<file path="src/rtl/interface_rr_bus_controller.sv">
`default_nettype none
// ============================================================================
// Module  : interface_rr_bus_controller
// Brief   : Round-robin arbiter that shares one downstream request/response
//           port among IN_COUNT requesters, one locked transaction at a time.
// Rev     : 1.0  initial release
// ============================================================================
module interface_rr_bus_controller #(
    parameter int IN_COUNT = 4,
    parameter int ADDR_W   = 32,
    parameter int DATA_W   = 32,
    parameter int SEL_W    = ($clog2(IN_COUNT) < 1 ? 1 : $clog2(IN_COUNT))
) (
    input  logic                         clk_i,
    input  logic                         reset_i,
    input  logic [IN_COUNT-1:0]          req_valid_i,
    output logic [IN_COUNT-1:0]          req_ready_o,
    input  logic [IN_COUNT*ADDR_W-1:0]   req_addr_i,
    input  logic [IN_COUNT-1:0]          req_we_i,
    input  logic [IN_COUNT*DATA_W-1:0]   req_wdata_i,
    output logic [IN_COUNT-1:0]          resp_valid_o,
    output logic [DATA_W-1:0]            resp_rdata_o,
    output logic                         m_req_valid_o,
    input  logic                         m_req_ready_i,
    output logic [ADDR_W-1:0]            m_addr_o,
    output logic                         m_we_o,
    output logic [DATA_W-1:0]            m_wdata_o,
    input  logic                         m_resp_valid_i,
    input  logic [DATA_W-1:0]            m_rdata_i,
    output logic [SEL_W-1:0]             grant_o,
    output logic                         busy_o
);

    typedef enum logic [1:0] {
        ST_IDLE  = 2'd0,
        ST_ISSUE = 2'd1,
        ST_WAIT  = 2'd2
    } state_t;

    localparam logic [SEL_W-1:0] C_LAST_RST = SEL_W'(IN_COUNT - 1);
    localparam logic [SEL_W:0]   C_COUNT    = (SEL_W+1)'(IN_COUNT);

    state_t               r_state;
    state_t               w_state_nxt;
    logic [SEL_W-1:0]     r_last_grant;
    logic [SEL_W-1:0]     r_grant;
    logic [ADDR_W-1:0]    r_addr;
    logic                 r_we;
    logic [DATA_W-1:0]    r_wdata;
    logic [IN_COUNT-1:0]  r_resp_valid;
    logic [DATA_W-1:0]    r_resp_rdata;

    logic [SEL_W:0]       w_sum;
    logic [SEL_W-1:0]     w_idx;
    logic [SEL_W-1:0]     w_pick;
    logic                 w_any;
    logic                 w_accept;
    logic                 w_resp_evt;
    logic [IN_COUNT-1:0]  w_pick_onehot;
    logic [IN_COUNT-1:0]  w_grant_onehot;

    // Scan last+1, last+2, ... with an explicit wrap so that IN_COUNT need
    // not be a power of two; the extra bit in w_sum holds the carry.
    always_comb begin
        w_pick = '0;
        w_any  = 1'b0;
        w_sum  = '0;
        w_idx  = '0;
        for (int i = 1; i <= IN_COUNT; i++) begin
            w_sum = {1'b0, r_last_grant} + (SEL_W+1)'(i);
            if (w_sum >= C_COUNT) begin
                w_sum = w_sum - C_COUNT;
            end
            w_idx = w_sum[SEL_W-1:0];
            if (!w_any && req_valid_i[w_idx]) begin
                w_pick = w_idx;
                w_any  = 1'b1;
            end
        end
    end

    assign w_pick_onehot  = IN_COUNT'(1) << w_pick;
    assign w_grant_onehot = IN_COUNT'(1) << r_grant;

    always_comb begin
        w_state_nxt   = r_state;
        req_ready_o   = '0;
        m_req_valid_o = 1'b0;
        w_accept      = 1'b0;
        w_resp_evt    = 1'b0;
        case (r_state)
            ST_IDLE: begin
                if (w_any) begin
                    req_ready_o = w_pick_onehot;
                    w_accept    = 1'b1;
                    w_state_nxt = ST_ISSUE;
                end
            end
            ST_ISSUE: begin
                m_req_valid_o = 1'b1;
                if (m_req_ready_i) begin
                    // A slave may answer in the accept cycle itself.
                    if (m_resp_valid_i) begin
                        w_resp_evt  = 1'b1;
                        w_state_nxt = ST_IDLE;
                    end else begin
                        w_state_nxt = ST_WAIT;
                    end
                end
            end
            ST_WAIT: begin
                if (m_resp_valid_i) begin
                    w_resp_evt  = 1'b1;
                    w_state_nxt = ST_IDLE;
                end
            end
            default: w_state_nxt = ST_IDLE;
        endcase
    end

    always_ff @(posedge clk_i or posedge reset_i) begin
        if (reset_i) begin
            r_state      <= ST_IDLE;
            r_last_grant <= C_LAST_RST;
            r_grant      <= '0;
            r_addr       <= '0;
            r_we         <= 1'b0;
            r_wdata      <= '0;
            r_resp_valid <= '0;
            r_resp_rdata <= '0;
        end else begin
            r_state      <= w_state_nxt;
            r_resp_valid <= w_resp_evt ? w_grant_onehot : '0;
            if (w_resp_evt) begin
                r_resp_rdata <= m_rdata_i;
            end
            if (w_accept) begin
                r_grant      <= w_pick;
                r_last_grant <= w_pick;
                r_addr       <= req_addr_i[w_pick*ADDR_W +: ADDR_W];
                r_we         <= req_we_i[w_pick];
                r_wdata      <= req_wdata_i[w_pick*DATA_W +: DATA_W];
            end
        end
    end

    assign resp_valid_o = r_resp_valid;
    assign resp_rdata_o = r_resp_rdata;
    assign m_addr_o     = r_addr;
    assign m_we_o       = r_we;
    assign m_wdata_o    = r_wdata;
    assign grant_o      = r_grant;
    assign busy_o       = (r_state != ST_IDLE);

endmodule
`default_nettype wire
</file>
<file path="config.mk">
export PLATFORM = asap7
export DESIGN_NAME = interface_rr_bus_controller
export DESIGN_NICKNAME = d
export VERILOG_FILES = /design/src/rtl/interface_rr_bus_controller.sv
export SDC_FILE = /design/constraint.sdc
export NUM_CORES = 1
export LEC_CHECK = 0
export ABC_AREA = 1
export BUFFER_PORTS_ARGS = -buffer_cell BUFx2_ASAP7_75t_R
export CORE_ASPECT_RATIO = 1.5
export CORE_MARGIN = 1.5
export CORE_UTILIZATION = 55
export CORNER = BC
export CTS_CLUSTER_SIZE = 10
export DETAILED_ROUTE_END_ITERATION = 10
export GPL_ROUTABILITY_DRIVEN = 0
export PLACE_DENSITY = 0.89
export SYNTH_ARGS = -nofsm -noshare
export SYNTH_HDL_FRONTEND = slang
export SYNTH_SLANG_ARGS = --single-unit
</file>
<file path="constraint.sdc">
# times in ps, capacitances in fF
create_clock -name clk_i -period 635 [get_ports clk_i]
set_input_delay 63.5 -clock clk_i [delete_from_list [all_inputs] [get_ports clk_i]]
set_output_delay 63.5 -clock clk_i [all_outputs]
set_load 10 [all_outputs]
</file>
# [Yosys cells after proc, flatten, opt, wreduce, memory -nomap -nowiden]
# Cells that the tools add are included.
[word_totals] ff_bits=107 in_bits=300 wordCells=79 output_inout_bits=109
[op_classes] n_mux=36 n_eq_ne=5 n_reduce_logical=9 n_addsub=8 n_lt_le_gt_ge=9 n_shift=4
[op_table] operator="$shiftx 128x8->32" n=2
[op_table] operator="$mux 2" n=12
[op_table] operator="$lt 2x3->1 const B" n=5
[op_table] operator="$mux 1" n=14
[op_table] operator="$ge 3x3->1 const B" n=4
[op_table] operator="$mux 4" n=3
[op_table] operator="$bmux 1 s2" n=5
[op_table] operator="$shl 1x2->4 const A" n=2
[op_table] operator="$sub 2x1->2 const B" n=4
[op_table] operator="$add 2x2->3 const B" n=2
[op_table] operator="$ne 2x2->1 const B" n=3
[op_table] operator="$pmux 2 s3" n=1
[op_table] operator="$add 2x1->3 const B" n=1
[op_table] operator="$add 2x3->3 const B" n=1
[op_table] operator="$logic_and 1x1->1" n=3
[op_table] operator="$logic_not 1->1" n=3
[op_table] operator="$reduce_and 3->1" n=1
[op_table] operator="$eq 2x1->1 const B" n=1
[op_table] operator="$eq 2x2->1 const B" n=1
[op_table] operator="$logic_not 2->1" n=1
[op_table] operator="$pmux 1 s2" n=1
[op_table] operator="$reduce_bool 2->1" n=1

# [Depth between registers and ports, before layout]
# Gate-level depths: netlist (run 1).
[logic_depth] ltp_word=18 depth_mapped=15 depth_no_buf=13

# [Worst setup path after synthesis (run 1)]
# No wires, ideal clock.
[synth_timing] kind="flip-flop to output port" from="reg r_last_grant[0]" to="out req_ready_o[1]" path_buffers=3 required_time_ps=571.5 slack_ps=287.4 path_stages_with_launch=14 arrival_time_ps=284.1 cell_sequence="DFFASRHQNx1 > BUFx4f > NAND2x1 > OAI21x1 > NAND2x1 > NAND2x1 > NAND2x2 > INVx2 > NAND2x1 > NAND2x2 > INVx2 > BUFx3 > BUFx4f > AND3x1"
[synth_between] elab_chain_cells=18 word_cells_on_any_way=41 classes_between="add/sub (8); order compare (4); shift (1); mux (22); reduce/logical (6)"
[synth_lines] element="start, declared" line_no="45" text="logic [SEL_W-1:0] r_last_grant;"
[synth_lines] element="start signal, assigned" line_no="139" text="r_last_grant <= w_pick;"
[synth_lines] element="$add 2x1->3" line_no="70" text="w_sum = {1'b0, r_last_grant} + (SEL_W+1)'(i);"
[synth_lines] element="$ge 3x3->1 / $sub 2x1->2 (equally long branches)" line_no="71, 72"
[synth_lines] element="$mux 2" line_no="71" text="if (w_sum >= C_COUNT) begin"
[synth_lines] element="$bmux 1 s2" line_no="75" text="if (!w_any && req_valid_i[w_idx]) begin"
[synth_lines] element="$mux 1 (not written as such)" line_no="75"
[synth_lines] element="$mux 1" line_no="75"
[synth_lines] element="$logic_not 1->1" line_no="75"
[synth_lines] element="$logic_and 1x1->1" line_no="75"
[synth_lines] element="[2 not listed]"
[synth_lines] element="$logic_and 1x1->1" line_no="75"
[synth_lines] element="$mux 1" line_no="75"
[synth_lines] element="$logic_not 1->1" line_no="75"
[synth_lines] element="$logic_and 1x1->1" line_no="75"
[synth_lines] element="$mux 2" line_no="75"
[synth_lines] element="$shl 1x2->4" line_no="82" text="assign w_pick_onehot = IN_COUNT'(1) << w_pick;"
[synth_lines] element="$mux 4 (*)" line_no="93" text="if (w_any) begin"
[synth_lines] element="$mux 4 (*)" line_no="91" text="case (r_state)"
[synth_lines] element="end, declared" line_no="17" text="output logic [IN_COUNT-1:0] req_ready_o,"
# Mark *: on every way between the ends. The rest lies on a longest branch, timed or not. The select of a mux whose other input is x is not followed.

# [Worst setup path after layout (run 1)]
[layout_timing] from="reg r_last_grant[0]" to="out req_ready_o[0]"
# The elaborated chain is that of the path after synthesis.

==> results of run 1 <==
[routing by layer]
metal	share of wire [%]	vias to the layer above
M5	9.4	0
M6	0	0
M4	17	243
M2	28	5578
M3	45	895
M7	0	-
M1	-	4104
[metrics by stage]
step,area (um^2),cells
global placement,160,1620
detailed placement,160,1620
finish,162,1636
floorplan,131,1143
global route,162,1636
CTS,162,1636
[worst paths after layout]
path / from / cells after the start / to / slack, ps
setup / recovery: r_last_grant[0] / 13 / req_ready_o[0] / 121
min in group asynchronous: reset_i / 2 / m_wdata_o[18] / 32
hold reg to reg: grant_o[1] / 1 / resp_valid_o[0] / 46
max in group asynchronous: reset_i / 3 / m_addr_o[16] / 486
hold / removal: m_rdata_i[2] / 2 / resp_rdata_o[2] / 20
setup reg to reg: r_last_grant[0] / 13 / m_wdata_o[0] / 149
[placed cells by master, fill, tap and decap left out, drive strengths merged]
cell / count
INV: 154
OAI21: 135
AOI21: 165
AND2: 7
NOR2: 109
CKINVDC: 3
DFFASRHQN: 107
BUF: 431
NAND2: 168
XNOR2: 1
TIEHI: 107
AND3: 8
NAND3: 1
NOR3: 33
AO21: 71
[logic make-up after synthesis]
| kind of cell | count (synthesis) | share of synthesized area (%) |
|---|---|---|
| buf+inv | 231 | 10.4 |
| simple gates | 326 | 24.7 |
| flops | 107 | 32.1 |
| compound gates | 371 | 32.6 |
| other cells | 1 | 0.0346 |
| xor+xnor | 1 | 0.127 |
[critical path: cells and delay by family, from the launching register on]
kind | cells | cell delay [ps]
and+or+nand+nor | 9 | 157
buffers and inverters | 4 | 108
DFF | 1 | 86
[final cells by class]
| cell class | instances | area, um^2 | share of cell area (%) |
|---|---|---|---|
| clock buffers | 11 | 1.27 | 0.782 |
| clock inverters | 5 | 1.25 | 0.773 |
| inverters | 152 | 6.74 | 4.15 |
| multi-input cells | 698 | 72.6 | 44.8 |
| flip-flops and latches | 107 | 40.6 | 25.0 |
| well taps | 136 | 3.97 | 2.45 |
| tie cells | 107 | 4.68 | 2.89 |
| repair buffers | 420 | 31.1 | 19.2 |
[state kept, by name (all words and copies together) (netlist names)]
name / count
m_we_o: 1
resp_rdata_o: 32
r_state: 2
grant_o: 2
r_last_grant: 2
m_wdata_o: 32
m_addr_o: 32
resp_valid_o: 4
==> results.yml, run 1 <==
timing:
  fmax_mhz: 1940
  rsz0062_at_grt: "false"
  whs_ps: 20.0
  relSlewSlack_pct: 0.945
  fin_crit_ps: 514
  fin_setup_tns_ps: 0
  setup_ws_ps: 121
  fin_crit_sh_pct: 81.0
  tightest_slew_ps: 317
  setup_viol: 0
  final_max_slew_viol_count: 0
  hold_viol_final: 0
  fin_worst_skew_ps: 5.04
floorplanning:
  initial_core_util_pct: 55.9
  die_width_um: 15.4
  fp.dieH_um: 21.6
  ios: 409
  rows: 68
  die-area_um2: 331
  coreArea_um2: 226
place:
  dp_hpwl_mm: 2.80
  post-place-ws_ps: 192
  io_buffers: 408
drt:
  wirelength_m2_um: 996
  first_pass_iters: 4
  num_vias: 10800
  viasPerCell: 6.61
  dr_wl_m3_mm: 1.60
  ant_nets: 0
  drt_iter0_drc: 197
  drt-wirelength-per-cell_um: 2.17
  drc: 0
  finalWirelength_mm: 3.56
  wl_m4_um: 621
global_routing:
  grt_max_degree: 86
  grt_pass1_wl_mm: 5.36
  grt-busiest-layer: "M2"
  grt.overflow.total: 0
  grtUsagem4_pct: 8.03
  m2_usage_pct: 24.3
  use_m3_pct: 24.2
  track_usage_pct: 12.8
  grt_pass1_vias: 10500
worst_setup_path:
  cpPeakStageDelay_ps: 86
  cp_max_fo: 62
  endpoint_kind: "output pin"
  worst_ep_required_time_ps: 572
  setup.worst_path.start_class: "register"
  crit_type: "reg2out"
  cp.arrival_ps: 451
  crit_path_top_delay_cell: "DFFASRHQNx1"
  crit_path_cell_trace: "INVx2, NAND2x1, NAND2x1, NAND2x1, NAND2x1, NAND2x2, INVx2, NAND2x1, NAND2x2, BUFx6f, NOR2x2, AND2x2, BUFx2"
  crit_top_cell: "NAND2x1"
logic_synthesis:
  netlist_area_um2: 126
  async_flop_share_pct: 100
  synth_top_cell_by_area: "DFFASRHQNx1"
  ys_seq_area_share_pct: 32.1
  synth_top_cells_by_count: "NAND2x1 (166), AOI21x1 (165), INVx1 (149)"
  synth.area.top_cells: "DFFASRHQNx1 (32%), AOI21x1 (15%), OAI21x1 (12%)"
  synth-seq-cells: 107
  yosysTopAreaCellShare_pct: 32.1
  syn_area_per_cell_um2: 0.122
  syn_inst: 1037
  ys.flop_type: "DFFASRHQNx1"
  synth_most_common_cell: "NAND2x1"
  synth_warnings: 1
  synthDistinctLibCells: 21
cts:
  postCtsHoldBufs: 0
  cts_setup_buffers: 0
  cts_tree: "done"
  cts_root_buf: "BUFx4"
  ctsHtreeMaxLevel: 3
  clock_sinks: 107
  cts_buffer_depth: 2
  cts_resized: 0
  worstSkewPairLatency_ps: 53
  clk_pin_slew_ps: 27
  numCtsBuffers: 9
finish:
  layout-drive-gt1-share_pct: 30.1
  fillers: 1176
  syn_to_final_growth_pct: 28.4
  nNetsFinal: 1795
  post-route-util_pct: 71.7
  antenna_cells: 0
status:
  outcome: "complete, no violations"
worst_hold_path:
  min_path_type: "in2reg"
job:
  cap_violations: 0
Power of run 1 is not shown: default switching activity piles up to over one toggle a cycle in this logic, so the estimate is an artifact.
==> inputs of run 2 (changes only) <==
--- a/config.mk
+++ b/config.mk
@@ -5,16 +5,16 @@
 export SDC_FILE = /design/constraint.sdc
 export NUM_CORES = 1
 export LEC_CHECK = 0
-export ABC_AREA = 1
+export ABC_AREA = 0
 export BUFFER_PORTS_ARGS = -buffer_cell BUFx2_ASAP7_75t_R
 export CORE_ASPECT_RATIO = 1.5
 export CORE_MARGIN = 1.5
-export CORE_UTILIZATION = 55
+export CORE_UTILIZATION = 44
 export CORNER = BC
 export CTS_CLUSTER_SIZE = 10
 export DETAILED_ROUTE_END_ITERATION = 10
 export GPL_ROUTABILITY_DRIVEN = 0
-export PLACE_DENSITY = 0.89
+export PLACE_DENSITY = 0.8
 export SYNTH_ARGS = -nofsm -noshare
 export SYNTH_HDL_FRONTEND = slang
 export SYNTH_SLANG_ARGS = --single-unit
==> constraint.sdc (replaced) <==
# times in ps, capacitances in fF
create_clock -name clk_i -period 470 [get_ports clk_i]
set_input_delay 47 -clock clk_i [delete_from_list [all_inputs] [get_ports clk_i]]
set_output_delay 47 -clock clk_i [all_outputs]
set_load 10 [all_outputs]
==> run 2 against run 1 <==
Area after synthesis decreased by 18%. Hold slack got worse by 11 ps. Global-route usage fell by 1.0 points. Synthesized cell count shrank 30%. Clock skew down 1.5 ps. Final cell count fell by 18%. Core utilization shrank 12 points. Sequential cell count did not move. First-iteration DRC count up 34%. Die area up 2.3%. Critical path type unchanged. Critical endpoint is now req_ready_o[3].
==> results.yml, run 2 <==
power_and_ir_drop:
  power_density_mw_per_mm2: 21200
  vdd_drop_max_mv: 4.91
  p_leak_nw: 65.9
timing:
  tightest_slew_ps: 269
  relSlewSlack_pct: 15.8
  hold_viol_final: 0
  setup_viol: 0
  fin_setup_tns_ps: 0
  fin_worst_skew_ps: 3.53
  fmax_mhz: 3050
  fin_crit_ps: 327
  final_max_slew_viol_count: 0
  rsz0062_at_grt: "false"
  fin_crit_sh_pct: 69.7
cts:
  cts_resized: 0
  cts_tree: "done"
  worstSkewPairLatency_ps: 51
  ctsHtreeMaxLevel: 3
  clock_sinks: 107
  clk_pin_slew_ps: 23
  cts_setup_buffers: 0
  numCtsBuffers: 9
  cts_root_buf: "BUFx4"
  cts_buffer_depth: 2
  postCtsHoldBufs: 0
worst_setup_path:
  crit_path_cell_trace: "AND2x2, OA31x2, AOI21x1, BUFx6f, AND3x1, BUFx2"
  crit_family: "flip-flops"
  cp_max_fo: 19
  cpPeakStageDelay_ps: 68
  cp.arrival_ps: 280
  critPathBufInv: 2
  worst_ep_required_time_ps: 423
  rrSetupSlack_ps: 169
  reg2reg_to: "m_addr_o[5]"
  endpoint_kind: "output pin"
  reg2reg_depth: 6
  timing.rr.start: "r_last_grant[1]"
  crit_path_top_delay_cell: "DFFASRHQNx1"
  crit_type: "reg2out"
  setup.worst_path.start_class: "register"
finish:
  layout-drive-gt1-share_pct: 49.0
  multi_input_area_um2: 52.1
  syn_to_final_growth_pct: 34.4
  antenna_cells: 0
  fillers: 1231
  nNetsFinal: 1496
  seq_area_um2: 40.6
  layout_commonest_cell: "BUFx2"
  final_cell_mix: "BUFx2 (408), AND3x1 (138), INVx1 (111), DFFASRHQNx1 (107), TIEHIx1 (107)"
  instances_no_fill: 1339
place:
  dp_hpwl_mm: 2.75
  dp.cells: 1323
  io_buffers: 408
logic_synthesis:
  synth_compound_area_share_pct: 28.9
  ys_seq_area_share_pct: 39.1
  ys.flop_type: "DFFASRHQNx1"
  synth_comb_area_leader: "compound AO/OA/AOI/OAI gates"
  synth-seq-cells: 107
  async_flop_share_pct: 100
  synth.area.top_cells: "DFFASRHQNx1 (39%), OA31x2 (14%), AND3x1 (12%)"
  synth-xor-area-share_pct: 0
  synth_top_cell_by_area: "DFFASRHQNx1"
  synth_most_common_cell: "AND3x1"
  synthAdderAreaFrac_pct: 0
  synth_top_cells_by_count: "AND3x1 (138), INVx1 (112), DFFASRHQNx1 (107)"
  syn_inst: 721
  yosysTopAreaCellShare_pct: 39.1
  synth_warnings: 1
  netlist_area_um2: 104
  syn_area_per_cell_um2: 0.144
  synth-simple-area-share_pct: 21.3
  synthDistinctLibCells: 29
drt:
  num_vias: 9439
  drc: 0
  first_pass_iters: 4
  ant_nets: 0
  drt_iter0_drc: 263
  viasPerCell: 7.05
  drt-wirelength-per-cell_um: 2.56
  finalWirelength_mm: 3.43
floorplanning:
  ios: 409
  fp.dieH_um: 21.8
  rows: 69
  die-area_um2: 339
  coreArea_um2: 233
  die_width_um: 15.5
  initial_core_util_pct: 44.5
global_routing:
  grt_pass1_wl_mm: 5.00
  grt.overflow.total: 0
  track_usage_pct: 11.8
  grt_max_degree: 68
  grt_pass1_vias: 8733
worst_hold_path:
  min_path_type: "in2reg"
  hp-start: "m_resp_valid_i"
  hold_path_depth: 3
  holdPathEnd: "r_state[1]"
status:
  outcome: "complete, no violations"
job:
  cap_violations: 0
-- run 2: cell count changes after synthesis, sizes merged, moves of 15 or more --
cell	change
BUF	-15
AND3	+130
NAND2	-99
AOI21	-158
INV	-39
OA31	+66
AO21	-67
NOR2	-106
OAI21	-131
NOR3	-33
OR2	+32
AO221	+68
OA21	+33
-- run 2: worst min-delay path, cell delays in order --
cell	delay, ps
BUFx2	11
INVx1	5
OA21x2	11
-- run 2: how the worst max path moves through the flow --
stage               startpoint              end  slack, ps  cells past startpoint
2_1_floorplan          reset_i  r_last_grant[0]        143                      1
3_5_place_dp    req_valid_i[3]     m_wdata_o[7]        182                      6
4_1_cts        r_last_grant[0]   req_ready_o[3]        140                      6
3_3_place_gp    req_valid_i[3]     m_wdata_o[7]        185                      6
5_1_grt        r_last_grant[0]   req_ready_o[3]        131                      6
6_report       r_last_grant[0]   req_ready_o[3]        143                      6
-- run 2: per-layer routing --
layer / part of all wire [%] / up-vias / global-route usage (%) / wire length, um
M1: - / 3363 / - / -
M2: 28 / 4809 / 21.9 / 974
M5: 11 / 4 / 7.44 / 366
M7: 0 / - / 0 / 0
M6: 0 / 0 / 0 / 0
M4: 16 / 299 / 6.46 / 539
M3: 45 / 964 / 22.5 / 1550
-- run 2: cell families (layout without fill, tap and decap cells) --
family / count (synthesis) / after routing
AND/OR/NAND/NOR: 251 / 251
buffers and inverters: 177 / 551
flip-flops: 107 / 107
other: 1 / 107
AO/OA/AOI/OAI: 185 / 185
-- run 2: through the flow --
stage | setup slack (ps) | util (%) | power [mW] | hold WS, ps | cell area, um^2
6_report | 143 | 59.8 | 2.96 | 9.26 | 140
5_1_grt | 131 | 59.8 | 3.04 | 5.36 | 140
4_1_cts | 140 | 59.8 | 2.96 | 6.66 | 140
3_5_place_dp | 182 | 59.0 | 2.77 | 46.6 | 138
3_3_place_gp | 185 | 58.9 | 2.75 | 46.6 | 137
2_1_floorplan | 143 | - | 2.45 | 42.2 | 108
-- run 2: layout make-up --
class                   count  share of cell area, %
well taps                 138                   2.88
tie cells                 107                   3.35
clock buffers              11                  0.951
inverters                 113                   3.57
repair buffers            422                   22.5
multi-input cells         436                   37.4
flip-flops and latches    107                   29.1
clock inverters             5                  0.303
-- run 2: where the power goes --
group          leakage, nW  switching [mW]  total, mW  internal [mW]
Sequential            12.9           0.123      0.737          0.614
Combinational         51.7            1.27       2.02          0.759
Clock                 1.38           0.119      0.196         0.0765
Total                 65.9            1.51       2.96           1.45
No activity file was read; power rests on OpenSTA's default activity.
